Note: the PDK is modified. The flow below ran on ASAP7 with modified .lib files, in which the cells' delays, pin capacitances and power were randomly rescaled. The results are therefore not those of the original ASAP7. The other PDK files (.lef, .gds, wire RC) are unchanged.

File: config.mk
export PLATFORM = asap7
export DESIGN_NAME = seg7_scan_decoder
export DESIGN_NICKNAME = d
export VERILOG_FILES = /design/src/rtl/seg7_scan_decoder.sv
export SDC_FILE = /design/constraint.sdc
export NUM_CORES = 1
export LEC_CHECK = 0
export BUFFER_PORTS_ARGS = -buffer_cell BUFx2_ASAP7_75t_R
export CAP_MARGIN = 20
export CORE_ASPECT_RATIO = 0.5
export CORE_MARGIN = 1.5
export CORE_UTILIZATION = 54
export CORNER = TC
export DETAILED_ROUTE_END_ITERATION = 16
export GPL_ROUTABILITY_DRIVEN = 0
export PLACE_DENSITY = 0.81
export REMOVE_ABC_BUFFERS = 1
export SYNTH_ARGS = -nofsm -noshare
export SYNTH_HDL_FRONTEND = slang
export SYNTH_SLANG_ARGS = --single-unit
export TC_NLDM_LIB_FILES = /design/modified/asap7sc7p5t_AO_RVT_TT_nldm_211120.lib /design/modified/asap7sc7p5t_INVBUF_RVT_TT_nldm_220122.lib /design/modified/asap7sc7p5t_OA_RVT_TT_nldm_211120.lib /design/modified/asap7sc7p5t_SIMPLE_RVT_TT_nldm_211120.lib /design/modified/asap7sc7p5t_SEQ_RVT_TT_nldm_220123.lib
File: constraint.sdc
# times in ps, capacitances in fF
create_clock -name clk -period 330 [get_ports clk]
set_clock_uncertainty 20 [all_clocks]
set_input_delay 66 -clock clk [delete_from_list [all_inputs] [get_ports clk]]
set_output_delay 66 -clock clk [all_outputs]
set_load 5 [all_outputs]
File: src/rtl/seg7_scan_decoder.sv
// seg7_scan_decoder: watches a multiplexed active-low 7-segment bus,
// decodes each stable digit and hands out one frame per full scan.
//
// Ports:
//   clk, reset    rising-edge clock, synchronous active-high reset
//   seg_n         segment lines g..a (bit 6 = g), active-low
//   an_n          digit enables, active-low, one-hot-low when valid
//   frame_valid   frame_data/frame_err hold an unaccepted frame
//   frame_ready   consumer takes the frame when high with frame_valid
//   frame_data    decoded codes, digit i at [4i+3:4i]
//   frame_err     some digit of this frame was unrecognized
//   overflow      sticky: a frame completed while one was pending
module seg7_scan_decoder #(
    parameter int DIGITS        = 4,
    parameter int STABLE_CYCLES = 3
) (
    input  logic                  clk,
    input  logic                  reset,
    input  logic [6:0]            seg_n,
    input  logic [DIGITS-1:0]     an_n,
    output logic                  frame_valid,
    input  logic                  frame_ready,
    output logic [4*DIGITS-1:0]   frame_data,
    output logic                  frame_err,
    output logic                  overflow
);

    localparam int CW = $clog2(STABLE_CYCLES + 1);
    localparam logic [CW-1:0] CNT_MAX = CW'(STABLE_CYCLES);

    logic [6:0]              seg_q;
    logic [6:0]              seg_p;
    logic [DIGITS-1:0]       an_q;
    logic [DIGITS-1:0]       an_p;
    logic [CW-1:0]           cnt;
    logic [DIGITS-1:0]       mask;
    logic [DIGITS-1:0][3:0]  dig_code;
    logic [DIGITS-1:0]       dig_err;

    logic [3:0]              low_cnt;
    logic                    stable;
    logic                    capture;
    logic                    complete;
    logic                    accept;
    logic [4:0]              dec;
    logic [4*DIGITS-1:0]     fd_next;
    logic [DIGITS-1:0]       fe_next;

    // Returns {error, code}.
    function automatic logic [4:0] decode(input logic [6:0] s);
        logic [4:0] r;
        case (s)
            7'b1000000: r = {1'b0, 4'h0};
            7'b1111001: r = {1'b0, 4'h1};
            7'b0100100: r = {1'b0, 4'h2};
            7'b0110000: r = {1'b0, 4'h3};
            7'b0011001: r = {1'b0, 4'h4};
            7'b0010010: r = {1'b0, 4'h5};
            7'b0000010: r = {1'b0, 4'h6};
            7'b1111000: r = {1'b0, 4'h7};
            7'b0000000: r = {1'b0, 4'h8};
            7'b0011000: r = {1'b0, 4'h9};
            7'b1111111: r = {1'b0, 4'hF};
            default:    r = {1'b1, 4'hE};
        endcase
        return r;
    endfunction

    always_comb begin
        low_cnt = 4'd0;
        for (int i = 0; i < DIGITS; i++) begin
            if (!an_q[i]) low_cnt = low_cnt + 4'd1;
        end
    end

    assign stable  = (seg_q == seg_p) && (an_q == an_p)
                     && (low_cnt == 4'd1);
    // Fires on the single edge where the run length reaches the target;
    // the counter then saturates so a held digit is captured only once.
    assign capture = stable && (cnt == CNT_MAX - CW'(1));
    assign complete = capture && (&(mask | ~an_q));
    assign accept  = frame_valid && frame_ready;
    assign dec     = decode(seg_q);

    // Digit registers as they will be after this edge, so a completing
    // capture lands its own digit in the frame.
    always_comb begin
        fd_next = '0;
        fe_next = '0;
        for (int i = 0; i < DIGITS; i++) begin
            if (capture && !an_q[i]) begin
                fd_next[4*i +: 4] = dec[3:0];
                fe_next[i]        = dec[4];
            end else begin
                fd_next[4*i +: 4] = dig_code[i];
                fe_next[i]        = dig_err[i];
            end
        end
    end

    always_ff @(posedge clk) begin
        if (reset) begin
            seg_q       <= 7'h7F;
            seg_p       <= 7'h7F;
            an_q        <= '1;
            an_p        <= '1;
            cnt         <= '0;
            mask        <= '0;
            dig_code    <= '1;
            dig_err     <= '0;
            frame_valid <= 1'b0;
            frame_data  <= '1;
            frame_err   <= 1'b0;
            overflow    <= 1'b0;
        end else begin
            seg_q <= seg_n;
            an_q  <= an_n;
            seg_p <= seg_q;
            an_p  <= an_q;

            if (!stable) begin
                cnt <= '0;
            end else if (cnt != CNT_MAX) begin
                cnt <= cnt + CW'(1);
            end

            if (capture) begin
                for (int i = 0; i < DIGITS; i++) begin
                    if (!an_q[i]) begin
                        dig_code[i] <= dec[3:0];
                        dig_err[i]  <= dec[4];
                    end
                end
                mask <= complete ? '0 : (mask | ~an_q);
            end

            if (complete && (!frame_valid || accept)) begin
                frame_valid <= 1'b1;
                frame_data  <= fd_next;
                frame_err   <= |fe_next;
            end else begin
                if (complete) overflow <= 1'b1;
                if (accept) frame_valid <= 1'b0;
            end
        end
    end

endmodule
File: asap7_excerpts/config.mk
# From asap7/config.mk (excerpt)
# The design's config.mk overrides what is set with ?=.
export DONT_USE_CELLS          = *x1p*_ASAP7* *xp*_ASAP7*
export DONT_USE_CELLS          += SDF* ICG*
export MIN_ROUTING_LAYER       ?= M2
export MIN_CLK_ROUTING_LAYER   ?= M4
export MAX_ROUTING_LAYER       ?= M7
File: asap7_excerpts/tech.lef
# From asap7/lef/asap7_tech_1x_201209.lef (excerpt)
LAYER M2
  TYPE ROUTING ;
  DIRECTION HORIZONTAL ;
  WIDTH 0.018 ;
  PITCH 0.045 0.036 ;
END M2
LAYER M3
  TYPE ROUTING ;
  DIRECTION VERTICAL ;
  PITCH 0.036 ;
  WIDTH 0.018 ;
END M3
LAYER M4
  TYPE ROUTING ;
  DIRECTION HORIZONTAL ;
  PITCH 0.048 ;
  WIDTH 0.024 ;
END M4
LAYER M5
  TYPE ROUTING ;
  DIRECTION VERTICAL ;
  PITCH 0.048 ;
  WIDTH 0.024 ;
END M5
LAYER M6
  TYPE ROUTING ;
  DIRECTION HORIZONTAL ;
  PITCH 0.064 ;
  WIDTH 0.032 ;
END M6
LAYER M7
  TYPE ROUTING ;
  DIRECTION VERTICAL ;
  PITCH 0.064 ;
  WIDTH 0.032 ;
  TYPE ROUTING ;
  DIRECTION VERTICAL ;
END M7
# From asap7/lef/asap7sc7p5t_28_R_1x_220121a.lef (excerpt)
SITE asap7sc7p5t
  CLASS CORE ;
  SIZE 0.054 BY 0.270 ;
END asap7sc7p5t
File: asap7_excerpts/setRC.tcl
# From asap7/setRC.tcl (excerpt)
# kohm/um and fF/um, for estimates until the routed wires are extracted.
set_layer_rc -layer M2 -resistance 4.62311E-02 -capacitance 1.84542E-01
set_layer_rc -layer M3 -resistance 3.63251E-02 -capacitance 1.53955E-01
set_layer_rc -layer M4 -resistance 2.03083E-02 -capacitance 1.89434E-01
set_layer_rc -layer M5 -resistance 1.93005E-02 -capacitance 1.71593E-01
set_layer_rc -layer M6 -resistance 1.18619E-02 -capacitance 1.76146E-01
set_layer_rc -layer M7 -resistance 1.25311E-02 -capacitance 1.47030E-01
set_wire_rc -signal -resistance 3.23151E-02 -capacitance 1.73323E-01
set_wire_rc -clock -resistance 5.13971E-02 -capacitance 1.44549E-01
File: asap7_excerpts/modified/cells.lib
/* Modified .lib (not the original ASAP7 values) */
/* Excerpt of the modified library that the flow read. Cells: for some kinds of gate, the type with
   the most instances after synthesis of the first run. Some cells of the worst setup path after
   synthesis of the first run are included. Delay tables are given for some arcs of that path, cut
   to the rows and columns near its slews and loads. Of an arc's conditions, only those that set its
   delay on the path are kept. Further tables are examples, with their first few index points only.
   All files have the units and conditions of the first. Everything else is left out. */
/* /design/modified/asap7sc7p5t_AO_RVT_TT_nldm_211120.lib (modified) */
library (asap7sc7p5t_AO_RVT_TT_nldm_211120) {
  delay_model : table_lookup;
  capacitive_load_unit (1,ff);
  leakage_power_unit : "1pW";
  time_unit : "1ps";
  voltage_unit : "1V";
  nom_voltage : 0.7;
  lu_table_template (delay_template_7x7_x1) {
    variable_1 : input_net_transition;
    variable_2 : total_output_net_capacitance;
  }
  power_lut_template (power_template_7x7_x1) {
    variable_1 : input_transition_time;
    variable_2 : total_output_net_capacitance;
  }
  cell (AO21x1_ASAP7_75t_R) {
    area : 0.08748;
    leakage_power () {
      value : 150.453;
    }
    pin (Y) {
      direction : output;
      function : "(A1 * A2) + (B)";
      internal_power () {
        related_pin : "B";
        when : "(!A1 * !A2)";
        rise_power (power_template_7x7_x1) {
          index_1 ("5, 10, 20");
          index_2 ("0.72, 1.44, 2.88");
          values ( \
            "0.120276, 0.1251, 0.12905", \
            "0.115325, 0.119877, 0.123972", \
            "0.110475, 0.114311, 0.119478" \
          );
        }
      }
    }
    pin (A1) {
      direction : input;
      capacitance : 0.556025;
    }
    pin (A2) {
      direction : input;
      capacitance : 0.57002;
    }
    pin (B) {
      direction : input;
      capacitance : 0.570737;
    }
  }
  cell (AO31x2_ASAP7_75t_R) {
    area : 0.23328;
    pin (Y) {
      direction : output;
      function : "(A1 * A2 * A3) + (B)";
      timing () {
        related_pin : "A3";
        timing_sense : positive_unate;
        timing_type : combinational;
        cell_fall (delay_template_7x7_x1) {
          index_1 ("10, 20");
          index_2 ("2.88, 5.76");
          values ( \
            "23.5197, 28.5449", \
            "26.0244, 31.0448" \
          );
        }
      }
    }
    pin (A1) {
      direction : input;
      capacitance : 1.10756;
    }
    pin (A2) {
      direction : input;
      capacitance : 1.03094;
    }
    pin (A3) {
      direction : input;
      capacitance : 1.02065;
    }
    pin (B) {
      direction : input;
      capacitance : 0.911775;
    }
  }
}
/* /design/modified/asap7sc7p5t_INVBUF_RVT_TT_nldm_220122.lib (modified) */
library (asap7sc7p5t_INVBUF_RVT_TT_nldm_211120) {
  lu_table_template (delay_template_7x7_x1) {
    variable_1 : input_net_transition;
    variable_2 : total_output_net_capacitance;
  }
  cell (BUFx2_ASAP7_75t_R) {
    area : 0.0729;
    leakage_power () {
      value : 171.897;
    }
    pin (Y) {
      direction : output;
      function : "A";
    }
    pin (A) {
      direction : input;
      capacitance : 0.523593;
    }
  }
  cell (BUFx6f_ASAP7_75t_R) {
    area : 0.1458;
    pin (Y) {
      direction : output;
      function : "A";
      timing () {
        related_pin : "A";
        timing_sense : positive_unate;
        timing_type : combinational;
        cell_fall (delay_template_7x7_x1) {
          index_1 ("5, 10, 20, 40");
          index_2 ("2.88, 5.76, 11.52, 23.04");
          values ( \
            "19.1855, 21.9062, 26.4556, 34.5761", \
            "21.3998, 24.1228, 28.6814, 36.8144", \
            "25.7251, 28.4095, 32.9685, 41.0822", \
            "33.0012, 35.8188, 40.5362, 48.7164" \
          );
        }
      }
    }
    pin (A) {
      direction : input;
      capacitance : 1.17881;
    }
  }
  cell (INVx1_ASAP7_75t_R) {
    area : 0.04374;
    leakage_power () {
      value : 86.97;
    }
    pin (Y) {
      direction : output;
      function : "!A";
      timing () {
        related_pin : "A";
        timing_sense : negative_unate;
        timing_type : combinational;
        cell_rise (delay_template_7x7_x1) {
          index_1 ("5, 10, 20");
          index_2 ("0.72, 1.44, 2.88");
          values ( \
            "6.21643, 8.85712, 14.018", \
            "7.82942, 10.4543, 15.5816", \
            "10.4339, 13.7417, 19.0481" \
          );
        }
      }
    }
    pin (A) {
      direction : input;
      capacitance : 0.582732;
    }
  }
}
/* /design/modified/asap7sc7p5t_OA_RVT_TT_nldm_211120.lib (modified) */
library (asap7sc7p5t_OA_RVT_TT_nldm_211120) {
  lu_table_template (delay_template_7x7_x1) {
    variable_1 : input_net_transition;
    variable_2 : total_output_net_capacitance;
  }
  cell (OA21x2_ASAP7_75t_R) {
    area : 0.10206;
    leakage_power () {
      value : 275.624;
    }
    pin (Y) {
      direction : output;
      function : "(A1 * B) + (A2 * B)";
      timing () {
        related_pin : "B";
        timing_sense : positive_unate;
        timing_type : combinational;
        when : "(A1 * !A2)";
        cell_rise (delay_template_7x7_x1) {
          index_1 ("5, 10, 20");
          index_2 ("1.44, 2.88");
          values ( \
            "22.4466, 26.2346", \
            "23.6319, 27.4182", \
            "25.9894, 29.7696" \
          );
        }
      }
    }
    pin (A1) {
      direction : input;
      capacitance : 0.488122;
    }
    pin (A2) {
      direction : input;
      capacitance : 0.514704;
    }
    pin (B) {
      direction : input;
      capacitance : 0.503936;
    }
  }
}
/* /design/modified/asap7sc7p5t_SIMPLE_RVT_TT_nldm_211120.lib (modified) */
library (asap7sc7p5t_SIMPLE_RVT_TT_nldm_211120) {
  lu_table_template (delay_template_7x7_x1) {
    variable_1 : input_net_transition;
    variable_2 : total_output_net_capacitance;
  }
  power_lut_template (power_template_7x7_x1) {
    variable_1 : input_transition_time;
    variable_2 : total_output_net_capacitance;
  }
  cell (AND2x2_ASAP7_75t_R) {
    area : 0.08748;
    leakage_power () {
      value : 334.023;
    }
    pin (Y) {
      direction : output;
      function : "(A * B)";
      timing () {
        related_pin : "A";
        timing_sense : positive_unate;
        timing_type : combinational;
        cell_rise (delay_template_7x7_x1) {
          index_1 ("5, 10");
          index_2 ("1.44, 2.88, 5.76");
          values ( \
            "15.8935, 18.8242, 23.9161", \
            "16.8842, 19.8061, 24.9176" \
          );
        }
      }
    }
    pin (A) {
      direction : input;
      capacitance : 0.517159;
    }
    pin (B) {
      direction : input;
      capacitance : 0.563165;
    }
  }
  cell (NAND2x1_ASAP7_75t_R) {
    area : 0.08748;
    leakage_power () {
      value : 109.483;
    }
    pin (Y) {
      direction : output;
      function : "(!A) + (!B)";
      timing () {
        related_pin : "B";
        timing_sense : negative_unate;
        timing_type : combinational;
        cell_rise (delay_template_7x7_x1) {
          index_1 ("10, 20");
          index_2 ("0.72, 1.44, 2.88");
          values ( \
            "7.31664, 9.48139, 13.7105", \
            "9.58205, 12.0815, 16.3091" \
          );
        }
      }
      internal_power () {
        related_pin : "B";
        rise_power (power_template_7x7_x1) {
          index_1 ("5, 10, 20");
          index_2 ("0.72, 1.44");
          values ( \
            "0.157055, 0.163302", \
            "0.150876, 0.155771", \
            "0.144764, 0.148488" \
          );
        }
      }
    }
    pin (A) {
      direction : input;
      capacitance : 0.802048;
    }
    pin (B) {
      direction : input;
      capacitance : 0.802168;
    }
  }
  cell (NOR2x1_ASAP7_75t_R) {
    area : 0.08748;
    leakage_power () {
      value : 97.6547;
    }
    pin (Y) {
      direction : output;
      function : "(!A * !B)";
      timing () {
        related_pin : "A";
        timing_sense : negative_unate;
        timing_type : combinational;
        cell_rise (delay_template_7x7_x1) {
          index_1 ("5, 10");
          index_2 ("0.72, 1.44");
          values ( \
            "11.4902, 14.9637", \
            "13.3517, 16.8526" \
          );
        }
      }
    }
    pin (A) {
      direction : input;
      capacitance : 1.0314;
    }
    pin (B) {
      direction : input;
      capacitance : 1.0477;
    }
  }
  cell (OR2x2_ASAP7_75t_R) {
    area : 0.08748;
    leakage_power () {
      value : 216.268;
    }
    pin (Y) {
      direction : output;
      function : "(A) + (B)";
    }
    pin (A) {
      direction : input;
      capacitance : 0.425642;
    }
    pin (B) {
      direction : input;
      capacitance : 0.437442;
    }
  }
  cell (OR4x2_ASAP7_75t_R) {
    area : 0.11664;
    pin (Y) {
      direction : output;
      function : "(A) + (B) + (C) + (D)";
      timing () {
        related_pin : "B";
        timing_sense : positive_unate;
        timing_type : combinational;
        cell_fall (delay_template_7x7_x1) {
          index_1 ("5, 10, 20");
          index_2 ("1.44, 2.88, 5.76");
          values ( \
            "34.9179, 38.737, 44.7375", \
            "35.784, 39.5984, 45.5823", \
            "37.5209, 41.3354, 47.3359" \
          );
        }
      }
    }
    pin (A) {
      direction : input;
      capacitance : 0.499172;
    }
    pin (B) {
      direction : input;
      capacitance : 0.463325;
    }
    pin (C) {
      direction : input;
      capacitance : 0.460592;
    }
    pin (D) {
      direction : input;
      capacitance : 0.47522;
    }
  }
  cell (XNOR2x1_ASAP7_75t_R) {
    area : 0.17496;
    pin (Y) {
      direction : output;
      function : "(A * B) + (!A * !B)";
      timing () {
        related_pin : "B";
        timing_sense : positive_unate;
        timing_type : combinational;
        when : "A";
        cell_fall (delay_template_7x7_x1) {
          index_1 ("20, 40, 80");
          index_2 ("0.72, 1.44");
          values ( \
            "27.0082, 29.8935", \
            "33.91, 36.8485", \
            "43.4486, 46.489" \
          );
        }
      }
    }
    pin (A) {
      direction : input;
      capacitance : 1.48917;
    }
    pin (B) {
      direction : input;
      capacitance : 1.48602;
    }
  }
  cell (XNOR2x2_ASAP7_75t_R) {
    area : 0.16038;
    leakage_power () {
      value : 295.671;
    }
    pin (Y) {
      direction : output;
      function : "(A * B) + (!A * !B)";
    }
    pin (A) {
      direction : input;
      capacitance : 0.953202;
    }
    pin (B) {
      direction : input;
      capacitance : 0.921541;
    }
  }
}
/* /design/modified/asap7sc7p5t_SEQ_RVT_TT_nldm_220123.lib (modified) */
library (asap7sc7p5t_SEQ_RVT_TT_nldm_220123) {
  lu_table_template (delay_template_7x7) {
    variable_1 : input_net_transition;
    variable_2 : total_output_net_capacitance;
  }
  power_lut_template (passive_power_template_7x1) {
    variable_1 : input_transition_time;
  }
  cell (DFFHQNx1_ASAP7_75t_R) {
    area : 0.2916;
    leakage_power () {
      value : 275.684;
    }
    pin (QN) {
      direction : output;
      function : "IQN";
      timing () {
        related_pin : "CLK";
        timing_sense : non_unate;
        timing_type : rising_edge;
        cell_fall (delay_template_7x7) {
          index_1 ("5, 10");
          index_2 ("1.44, 2.88, 5.76");
          values ( \
            "51.6417, 60.1238, 72.7986", \
            "53.4138, 61.8968, 74.572" \
          );
        }
      }
    }
    pin (CLK) {
      direction : input;
      capacitance : 0.465241;
      internal_power () {
        when : "(!D * !QN)";
        fall_power (passive_power_template_7x1) {
          index_1 ("5, 10, 20");
          values ( \
            "0.413163, 0.410692, 0.406444" \
          );
        }
      }
    }
    pin (D) {
      direction : input;
      capacitance : 0.547646;
    }
    ff (IQN,IQNN) {
      clocked_on : "CLK";
      next_state : "!D";
    }
  }
}
(results with the modified .lib)
## Cells and area after synthesis of the first run, for the excerpt's cell types

Instances and area:

| cell type | count | area (um^2) |
|---|---|---|
| DFFHQNx1 | 67 | 19.537 |
| NAND2x1 | 39 | 3.412 |
| INVx1 | 38 | 1.662 |
| AO21x1 | 34 | 2.974 |
| OR2x2 | 29 | 2.537 |
| BUFx2 | 27 | 1.968 |
| OA21x2 | 21 | 2.143 |
| AND2x2 | 11 | 0.962 |
| BUFx6f | 8 | 1.166 |
| XNOR2x2 | 7 | 1.123 |
| XNOR2x1 | 6 | 1.050 |
| NOR2x1 | 4 | 0.350 |
| OR4x2 | 3 | 0.350 |
| AO31x2 | 1 | 0.233 |
| types not in the excerpt (18) | 70 | 7.742 |
| all cells | 365 | 47.210 |

## Worst setup path after synthesis of the first run, arc by arc

No wires, ideal clock.

| launch | value |
|---|---|
| path type | register -> register |
| launch clock arrival | 0.0 ps |

Arcs:

| cell type | arc | edges | input transition (ps) | load (fF) | arc delay (ps) | output arrival (ps) |
|---|---|---|---|---|---|---|
| DFFHQNx1 | CLK->QN | rise->fall | 0.0 | 5.16 | 68.4 | 68.4 |
| XNOR2x1 | B->Y | fall->fall | 50.4 | 0.46 | 35.3 | 103.7 |
| OR3x1 | C->Y | fall->fall | 18.6 | 1.95 | 29.6 | 133.4 |
| AO31x2 | A3->Y | fall->fall | 16.8 | 3.38 | 26.1 | 159.4 |
| OR4x2 | B->Y | fall->fall | 14.8 | 2.78 | 40.2 | 199.6 |
| BUFx6f | A->Y | fall->fall | 18.0 | 6.16 | 27.9 | 227.5 |
| NAND2x1 | B->Y | fall->rise | 14.3 | 0.50 | 7.6 | 235.1 |
| OA21x2 | B->Y | rise->rise | 10.0 | 0.99 | 22.5 | 257.6 |
| OR2x4 | B->Y | rise->rise | 10.7 | 0.98 | 19.2 | 276.8 |
| BUFx4f | A->Y | rise->rise | 8.2 | 0.55 | 18.0 | 294.8 |

| at the end point | value |
|---|---|
| arrival time | 294.8 ps |
| required time | 295.3 ps |
| setup slack | 0.5 ps |

(results with the modified .lib)
==> results_dict.tcl, run 1 <==
set metrics [dict create \
    power.leakage_nw 69.4 \
    layout_min_cycle_time_ps 325 \
    slew-limit-headroom_pct 70.6 \
    drc_violation_count_after_routing 0 \
    syn_inst 365 \
    finalMaxSlewViolations 0 \
    power.internal_mw 0.252 \
    highest_layer "M5" \
    synth-async-reset-ratio_pct 0 \
    top_ff_cell_synth "DFFHQNx1_ASAP7_75t_R" \
    vias_per_cell 6.69 \
    place.detailed.hpwl_um 580 \
    tritoncts_clock_tree "built" \
    dr.first_iter.drc_count 89 \
    hold_class "in -> reg" \
    core_region_area_um2 85.4 \
    power_density_nw_per_um2 7010 \
    worstSkewPairLatency_ps 76 \
    core.rowCount 24 \
    io-pin-count 33 \
    cts_buffers 9 \
    worst_slew_pin_slew_ps 94.1 \
    cts.sink_count 67 \
    worst_r2r_path_depth 7 \
    final.fill_count 447 \
    final_clock_period_utilization_by_the_worst_path_pct 98.5 \
    setup_total_negative_slack_ps 0 \
    netlist.top_cell.by_area "DFFHQNx1_ASAP7_75t_R" \
    gr-usage-all-layers_pct 6.35 \
    detailedPlace.worstSlack_ps 4.33 \
    postRouteAntennaNets 0 \
    worst-endpoint-required_ps 384 \
    switchingPower_mw 0.106 \
    critical_path.endpoint_type "flop" \
    cts.reportedPaths.clkPinSlew_ps 25 \
    gr-total-overflow 0 \
    drv.max_cap_violation_count 0 \
    placed_cells 412 \
    critical_path_launch_point "an_q[2]" \
    netlist_top_cells_area "DFFHQNx1_ASAP7_75t_R (41%), NAND2x1_ASAP7_75t_R (7.2%), AO21x1_ASAP7_75t_R (6.3%), OR2x2_ASAP7_75t_R (5.4%), OA21x2_ASAP7_75t_R (4.5%)" \
    ff2ff_setup_slack_ps 5 \
    detailed_route_via_count 2965 \
    vdd_ir_drop_max_v 0.00202 \
    worst_ep_arrival_time_ps 379 \
    synth.yosys.warnings 1 \
    minimum_setup_slack_in_the_final_design_ps 4.91 \
    ys_seq_elements 67 \
    pwr-share-seq_pct 49.4 \
    fp.dieH_um 9.61 \
    first_pass_grt_wire_length_mm 1.27 \
    syn_area_um2 47.2 \
    antennaDiodeCount 0 \
    wirelength_um 769 \
    route.detailed.wl_per_inst_um 1.74 \
    first_global_vias 2746 \
    critical_path.max_fanout 12 \
    die_area_um2 156 \
    path_class "reg -> reg" \
    finish.net_count 404 \
    layout-area-overhead-vs-synth_pct 8.28 \
    timing.final.setup_violations 0 \
    initial_core_util_pct 55.3 \
    wirelength_m2_um 305 \
    final_design_area_excluding_fillers_um2 51.1 \
    final_cells 443 \
    hold-path-cell-count 3 \
    p_comb_share_pct 10.0 \
    yosysUniqueCellTypes 32 \
    report.final.hold_viol_count 0 \
    worstHoldStart "an_n[2]" \
    p_sw_share_pct 29.7 \
    placedInstanceArea_um2 48.0 \
    syn-mean-instance-area_um2 0.129 \
    drt_pass1_iterations 3 \
    die-width_um 16.2 \
    critical_path.startpoint_type "flop" \
    rsz0062_at_grt "true" \
    largest_net_degree_at_the_start_of_global_routing 36 \
    buffer_levels_on_the_longest_clock_path 2 \
    fmax_mhz 3080 \
    yosysTopAreaCellShare_pct 41.4 \
    total_power_mw 0.358 \
    clockRootBuffer "BUFx4_ASAP7_75t_R" \
    drive_above_1_share_pct 42.5 \
    yosysSeqAreaShare_pct 41.4 \
    wl_m4_um 66 \
    run_status "finished, final reports clean" \
    htreeDepth 3 \
    port_buffers 32 \
    reg2reg_from "an_q[2]" \
    clkPwrFrac_pct 40.6 \
    m3RoutedLength_um 377 \
]
==> cells in the mapped netlist (5+ instances only) <==
cell type,n
OR2x2_ASAP7_75t_R,29
BUFx4f_ASAP7_75t_R,6
BUFx3_ASAP7_75t_R,6
XNOR2x1_ASAP7_75t_R,6
XNOR2x2_ASAP7_75t_R,7
OA21x2_ASAP7_75t_R,21
BUFx6f_ASAP7_75t_R,8
BUFx2_ASAP7_75t_R,27
OR3x1_ASAP7_75t_R,5
AO21x1_ASAP7_75t_R,34
AND2x2_ASAP7_75t_R,11
AND4x2_ASAP7_75t_R,5
DFFHQNx1_ASAP7_75t_R,67
OR4x1_ASAP7_75t_R,9
INVx1_ASAP7_75t_R,38
AND3x1_ASAP7_75t_R,11
NAND2x1_ASAP7_75t_R,39
==> layer usage <==
layer  track usage, %  up-vias
M1                  -     1206
M4               2.64       26
M2               13.4     1589
M7                  0        -
M3               12.9      144
M5               1.77        0
M6                  0        0
==> final cells by class <==
cell class / count / area [µm²] / share of cell area, %
Sequential cell: 67 / 19.6 / 38.3
Multi-Input combinational cell: 213 / 21.7 / 42.4
Clock buffer: 14 / 1.63 / 3.19
Inverter: 38 / 1.66 / 3.25
Timing Repair Buffer: 61 / 5.00 / 9.78
Clock inverter: 2 / 0.175 / 0.342
Tap cell: 48 / 1.40 / 2.74
==> power by group through the flow <==
stage | sequential [mW] | clock [mW] | combinational (mW)
2_1_floorplan | 0.186 | 0 | 0.0217
3_3_place_gp | 0.184 | 0 | 0.0322
3_5_place_dp | 0.184 | 0 | 0.0328
4_1_cts | 0.177 | 0.148 | 0.0345
5_1_grt | 0.177 | 0.156 | 0.0373
6_report | 0.177 | 0.146 | 0.0358
==> kinds of logic after synthesis <==
| group | synth area share, % |
|---|---|
| xor gates and xnor gates | 4.60 |
| and+or+nand+nor | 26.2 |
| AOI/OAI and AO/OA | 15.0 |
| buffers and inverters | 12.8 |
| DFF | 41.4 |
==> through the flow <==
step	hold slack, ps	util, %
final	7.13	59.9
after global routing	2.76	59.9
after CTS	4.85	59.3
after detailed placement	32.5	56.3
after global placement	32.9	56.3
after floorplan	30.1	-
==> flip-flops by register name, summed over array words and instances (netlist names), 2 cells and up <==
name / cells
an_p: 4
dig_code: 16
cnt: 2
mask: 4
seg_p: 7
seg_q: 7
frame_data: 16
dig_err: 4
an_q: 4
==> placed cells by master, fill, tap and decap left out, drive strengths merged, types with 11 or more instances in the layout <==
cell type,Yosys,final
BUF,47,75
XNOR2,13,13
OA21,21,21
DFFHQN,67,67
AND2,11,11
AO21,34,34
AND3,11,11
INV,38,40
NAND2,40,40
OR2,33,33
OR4,12,12
==> worst max-delay path, cell delays in order, from the launching register on <==
cell and delay [ps]:
DFFHQNx2_ASAP7_75t_R 81, XNOR2x1_ASAP7_75t_R 33, OR3x1_ASAP7_75t_R 30, AO31x2_ASAP7_75t_R 27, OR4x2_ASAP7_75t_R 52, AO22x1_ASAP7_75t_R 32
OR3x1_ASAP7_75t_R 23, OA21x2_ASAP7_75t_R 24
==> timing repair <==
action / 4_1_cts / 5_1_grt
gates resized for setup: 1 / 3
hold endpoints to repair: 11 / 0
setup buffers: 0 / 4
hold buffers: 11 / 0
endpoints found under the setup margin: 1 / 4
==> worst paths after layout <==
check / to
setup / recovery: frame_err
setup reg to reg: frame_err
hold / removal: an_q[2]
hold reg to reg: mask[2]
Note: power is estimated with default switching activity, not from simulation.
==> run 2: changes to the inputs <==
ABC_AREA = 1   (was not set)
CORE_MARGIN = 1   (was 1.5)
(results with the modified .lib)
==> run 2 against run 1 <==
Against the previous run: via count rose by 9.2%; clock-buffer cell count is the same; area after synthesis grew 16%; global-route usage grew 0.64 points; synthesized cell count rose by 23%; clock power is 20% higher; wire length grew 3.1%; final area is 14% higher; setup slack better by 20 ps; critical path depth up 7.
==> results_dict.tcl, run 2 <==
set metrics [dict create \
    wirelength_um 793 \
    initial_core_util_pct 55.0 \
    detailed_route_via_count 3239 \
    core_region_area_um2 99.7 \
    worstSkewPairLatency_ps 76 \
    die-width_um 16.2 \
    syn_area_um2 54.8 \
    cpMostUsedCell "NAND2x1_ASAP7_75t_R" \
    htreeDepth 3 \
    postcts_setup_bufs 0 \
    yosysUniqueCellTypes 30 \
    critPathTopFamily "simple AND/OR/NAND/NOR gates" \
    first_pass_grt_wire_length_mm 1.33 \
    gr-usage-all-layers_pct 6.99 \
    area_taken_by_multi_input_logic_gates_um2 27.5 \
    vdd_ir_drop_max_v 0.00223 \
    slew-limit-headroom_pct 53.8 \
    final_design_area_excluding_fillers_um2 58.5 \
    port_buffers 32 \
    place.detailed.hpwl_um 573 \
    timing.final.setup_violations 0 \
    critical_path.endpoint "frame_err" \
    finish.net_count 485 \
    placedInstanceArea_um2 55.3 \
    most_frequent_standard_cell_in_the_layout_excluding_fill_and_tap_cells "NAND2x1_ASAP7_75t_R" \
    yosysTopAreaCellShare_pct 35.6 \
    largest_net_degree_at_the_start_of_global_routing 34 \
    critical_path.endpoint_type "flop" \
    final.fill_count 502 \
    core.rowCount 26 \
    worst_r2r_path_depth 14 \
    cts_buffers 9 \
    fmax_mhz 3280 \
    drt_pass1_iterations 3 \
    run_status "finished, final reports clean" \
    cp_num_buf_inv 5 \
    layout_top_registers "dig_code x16, frame_data x16" \
    worst_r2r_endpoint "frame_err" \
    synth-async-reset-ratio_pct 0 \
    io-pin-count 33 \
    netlist_top_cells_area "DFFHQNx1_ASAP7_75t_R (36%), NAND2x1_ASAP7_75t_R (18%), NAND2x2_ASAP7_75t_R (6.9%), OR2x2_ASAP7_75t_R (5.4%), INVx1_ASAP7_75t_R (4.9%)" \
    clockRootBuffer "BUFx4_ASAP7_75t_R" \
    cts.reportedPaths.clkPinSlew_ps 27 \
    layout_common_cells "NAND2x1_ASAP7_75t_R (113), DFFHQNx1_ASAP7_75t_R (67), INVx1_ASAP7_75t_R (61)" \
    worst_slew_pin_slew_ps 148 \
    reg2reg_from "seg_q[2]" \
    timing.critical_path.depth 14 \
    rsz0062_at_grt "false" \
    cts.sink_count 67 \
    netlist.top_cell.by_area "DFFHQNx1_ASAP7_75t_R" \
    drv.max_cap_violation_count 0 \
    utilization_pct 58.7 \
    ys_seq_elements 67 \
    syn-mean-instance-area_um2 0.122 \
    setup_total_negative_slack_ps 0 \
    yosysSeqAreaShare_pct 35.6 \
    critical_path.startpoint_type "flop" \
    worst_ep_arrival_time_ps 349 \
    top_ff_cell_synth "DFFHQNx1_ASAP7_75t_R" \
    die_area_um2 148 \
    netlist_top_cells_count "NAND2x1_ASAP7_75t_R (113), DFFHQNx1_ASAP7_75t_R (67), INVx1_ASAP7_75t_R (61)" \
    total_power_mw 0.396 \
    final_clock_period_utilization_by_the_worst_path_pct 92.4 \
    worst-endpoint-required_ps 374 \
    cts-resized-gates 0 \
    gr-total-overflow 0 \
    postRouteAntennaNets 0 \
    route.detailed.wl_per_inst_um 1.50 \
    hold_class "in -> reg" \
    post-synth-top-count-cell "NAND2x1_ASAP7_75t_R" \
    fp.dieH_um 9.12 \
    report.final.hold_viol_count 0 \
    synth.yosys.warnings 1 \
    ff2ff_setup_slack_ps 25 \
    worstPathCellList "INVx1 > NAND2x1 > NAND2x1 > NAND2x1 > INVx1 > NAND3x1 > INVx2 > NAND3x2 > INVx6 > NAND2x2 > INVx2 > NAND2x1 > AOI21x1 > AOI21x1" \
    drc_violation_count_after_routing 0 \
    crit_slowest_cell "DFFHQNx1_ASAP7_75t_R" \
    path_class "reg -> reg" \
    cpPeakStageDelay_ps 78 \
    final-seq-area_um2 19.5 \
    first_global_vias 3067 \
    dr.first_iter.drc_count 37 \
    vias_per_cell 6.15 \
    critical_path.max_fanout 10 \
    finalMaxSlewViolations 0 \
    power.leakage_nw 73.2 \
    drive_above_1_share_pct 37.1 \
    buffer_levels_on_the_longest_clock_path 2 \
    critical_path_launch_point "seg_q[2]" \
    layout_min_cycle_time_ps 305 \
    power_density_nw_per_um2 6780 \
    layout-area-overhead-vs-synth_pct 6.70 \
    antennaDiodeCount 0 \
    syn_inst 450 \
    tritoncts_clock_tree "built" \
]
## run 2: changes by cell type after synthesis, moves of 6 or more
cell                 previous run  this run
OR4x1_ASAP7_75t_R               9         1
AND3x1_ASAP7_75t_R             11         0
XNOR2x2_ASAP7_75t_R             7         0
NAND2x2_ASAP7_75t_R             1        26
XNOR2x1_ASAP7_75t_R             6         0
INVx2_ASAP7_75t_R               0        10
NAND2x1_ASAP7_75t_R            39       113
AO21x1_ASAP7_75t_R             34         7
NAND3x1_ASAP7_75t_R             3        15
BUFx2_ASAP7_75t_R              27        20
AND2x2_ASAP7_75t_R             11         3
INVx1_ASAP7_75t_R              38        61
## run 2: worst min-delay path, cell delays in order
cell and delay (ps):
BUFx2_ASAP7_75t_R 18, BUFx2_ASAP7_75t_R 21, OR2x2_ASAP7_75t_R 17
## run 2: where the power goes
part | total [mW] | switching [mW] | internal (mW) | leakage (nW)
logic | 0.0420 | 0.0263 | 0.0157 | 51.8
clock network | 0.175 | 0.0855 | 0.0899 | 4.02
registers | 0.179 | 0.00570 | 0.173 | 17.4
total | 0.396 | 0.117 | 0.279 | 73.2
## run 2: worst min-delay path by stage
stage / end / from / depth (start not counted)
6_report: seg_q[5] / seg_n[5] / 3
2_1_floorplan: cnt[1] / cnt[1] / 1
5_1_grt: an_q[1] / an_n[1] / 3
3_3_place_gp: cnt[1] / cnt[1] / 1
3_5_place_dp: cnt[1] / cnt[1] / 1
4_1_cts: seg_q[6] / seg_n[6] / 3
## run 2: repair_timing
item	4_1_cts	5_1_grt
hold buffers	12	0
hold endpoints to repair	12	0
setup endpoints to repair	0	0
## run 2: cells by family after synthesis
| kind of cell | synth area share (%) |
|---|---|
| flip-flops | 35.6 |
| AND/OR/NAND/NOR | 41.1 |
| AO/OA/AOI/OAI | 9.12 |
| buffers and inverters | 14.1 |
## run 2: final cells by class
type                    instances  area share [%]
well taps                      52            2.59
inverters                      78            6.61
clock inverters                 1           0.125
flip-flops and latches         67            33.4
repair buffers                 50            6.38
multi-input cells             265            47.1
clock buffers                  14            3.81
## run 2: layer usage
metal	vias to the layer above	part of all wire (%)	wire [µm]	global-route usage, %
M1	1364	-	-	-
M2	1717	43	342	15.8
M3	117	45	358	13.0
M4	41	7.6	60	2.86
M5	0	4.0	32	2.59
M6	0	0	0	0
M7	-	0	0	0
## run 2: per-stage QoR
stage	hold WS, ps	std cells	worst slack, ps
final	8.09	527	25.0
after CTS	5.80	527	24.1
after floorplan	30.5	410	39.4
after global placement	32.2	500	27.6
after detailed placement	32.3	500	25.0
after global routing	2.89	527	10.6
==> run 3: changes to the inputs <==
ABC_AREA = not set   (was 1)
(results with the modified .lib)
==> run 3 against run 2 <==
Against the previous run: wire length is 6.6% lower; non-clock buffer count is 6 higher; critical path depth down 7; via count is 11% lower; hold slack lost 2.3 ps; sequential share of layout area increased by 5.4 points; combinational power fell by 21%; register-to-register slack lost 21 ps; global-route usage increased by 0.22 points.
==> results_dict.tcl, run 3 (same netlist as run 1, synthesis figures left out) <==
set metrics [dict create \
    timing.final.setup_violations 0 \
    clockRootBuffer "BUFx4_ASAP7_75t_R" \
    finalMaxSlewViolations 0 \
    area_taken_by_multi_input_logic_gates_um2 21.7 \
    die_area_um2 131 \
    most_frequent_standard_cell_in_the_layout_excluding_fill_and_tap_cells "DFFHQNx1_ASAP7_75t_R" \
    drv.max_cap_violation_count 0 \
    postRouteAntennaNets 0 \
    run_status "finished, final reports clean" \
    critical_path.max_fanout 7 \
    gr-total-overflow 0 \
    report.final.hold_viol_count 0 \
    fp.dieH_um 8.61 \
    htreeDepth 3 \
    layout_common_cells "DFFHQNx1_ASAP7_75t_R (63), BUFx2_ASAP7_75t_R (45), NAND2x1_ASAP7_75t_R (39)" \
    total_power_mw 0.352 \
    detailed_route_via_count 2868 \
    cts_buffers 9 \
    gr-usage-all-layers_pct 7.21 \
    worst-endpoint-required_ps 373 \
    vdd_ir_drop_max_v 0.00208 \
    critical_path.endpoint_type "flop" \
    cts.reportedPaths.clkPinSlew_ps 26 \
    final_clock_period_utilization_by_the_worst_path_pct 98.9 \
    fmax_mhz 3060 \
    critical_path.startpoint_type "flop" \
    route.detailed.wl_per_inst_um 1.69 \
    utilization_pct 59.1 \
    power.leakage_nw 68.3 \
    hold_class "in -> reg" \
    rsz0062_at_grt "true" \
    dr.first_iter.drc_count 31 \
    die-width_um 15.2 \
    initial_core_util_pct 55.3 \
    layout_top_registers "dig_code x16, frame_data x16" \
    port_buffers 32 \
    placed_cells 407 \
    final-seq-area_um2 19.6 \
    largest_net_degree_at_the_start_of_global_routing 28 \
    finish.net_count 399 \
    power_density_nw_per_um2 6970 \
    core.rowCount 24 \
    cts.sink_count 67 \
    final_cells 438 \
    place.detailed.hpwl_um 524 \
    drc_violation_count_after_routing 0 \
    m3RoutedLength_um 353 \
    wirelength_m2_um 297 \
    layout_min_cycle_time_ps 326 \
    drive_above_1_share_pct 42.3 \
    drt_pass1_iterations 4 \
    worst_ep_arrival_time_ps 369 \
    wl_m4_um 61 \
    buffer_levels_on_the_longest_clock_path 2 \
    fin_worst_hold_slack_ps 5.76 \
    path_class "reg -> reg" \
    worstSkewPairLatency_ps 78 \
    final.fill_count 439 \
    first_pass_grt_wire_length_mm 1.20 \
    layout-area-overhead-vs-synth_pct 6.89 \
    core_region_area_um2 85.4 \
    io-pin-count 33 \
    tritoncts_clock_tree "built" \
    antennaDiodeCount 0 \
    vias_per_cell 6.55 \
    worst_slew_pin_slew_ps 92.3 \
    slew-limit-headroom_pct 71.1 \
    wirelength_um 741 \
    first_global_vias 2711 \
]
[run 3: changes by cell type in the layout (fill, tap and decap cells not counted), sizes merged, moves of 4 or more]
cell	before	now
NAND3	18	3
NOR2	9	4
AND2	4	11
NAND2	139	40
OR4	1	12
AND3	0	11
INV	79	43
XNOR2	0	13
AO21	7	34
OAI21	5	1
OA21	26	21
OA211	0	4
[run 3: worst paths after layout]
check             slack (ps)    start          to  depth (start not counted)
hold reg to reg           32  mask[2]     mask[2]                          1
setup reg to reg           4  an_q[3]  dig_err[1]                          7
hold / removal             6  an_n[2]     an_q[2]                          3
setup / recovery           4  an_q[3]  dig_err[1]                          7
[run 3: routing by layer]
layer  vias up  part of all wire [%]  global-route usage, %
M7           -                     0                      0
M2        1498                    40                   15.4
M5           0                   3.8                   3.02
M4          29                   8.2                   2.93
M6           0                     0                      0
M3         148                    48                   13.9
M1        1193                     -                      -
[run 3: what timing repair did]
action                                  CTS  global route
endpoints found under the setup margin    1             1
endpoints found under the hold margin    11             1
gates resized for setup                   5             4
pin swaps                                 0             2
hold buffers                             11             1
setup buffers                             0             3
[run 3: area by class of cell]
class                   instances  share of cell area, %
clock buffers                  11                   2.37
clock inverters                 5                  0.867
inverters                      38                   3.29
multi-input cells             213                   43.1
flip-flops and latches         67                   38.8
well taps                      48                   2.77
repair buffers                 56                   8.78
[run 3: per-stage QoR]
| step | TNS [ps] | cell area (µm²) | setup WS [ps] |
|---|---|---|---|
| after floorplan | 0 | 42.9 | 5.49 |
| after global placement | 0 | 47.5 | 1.28 |
| after detailed placement | -3.66 | 47.5 | -3.66 |
| after CTS | 0 | 50.0 | 2.50 |
| after global routing | -1.24 | 50.5 | -1.24 |
| final | 0 | 50.5 | 3.55 |
[run 3: worst max-delay path: stages, from the launching register on]
cell                  delay [ps]
DFFHQNx2_ASAP7_75t_R          79
XNOR2x1_ASAP7_75t_R           35
OR3x1_ASAP7_75t_R             29
AO31x2_ASAP7_75t_R            28
OR4x2_ASAP7_75t_R             50
BUFx6f_ASAP7_75t_R            32
OA21x2_ASAP7_75t_R            26
NOR2x1_ASAP7_75t_R            11
[run 3: power breakdown]
| group | internal, mW | switching (mW) | total, mW | leakage [nW] |
|---|---|---|---|---|
| clock | 0.0508 | 0.0898 | 0.141 | 2.70 |
| sequential | 0.173 | 0.00483 | 0.178 | 17.6 |
| combinational | 0.0157 | 0.0173 | 0.0330 | 48.0 |
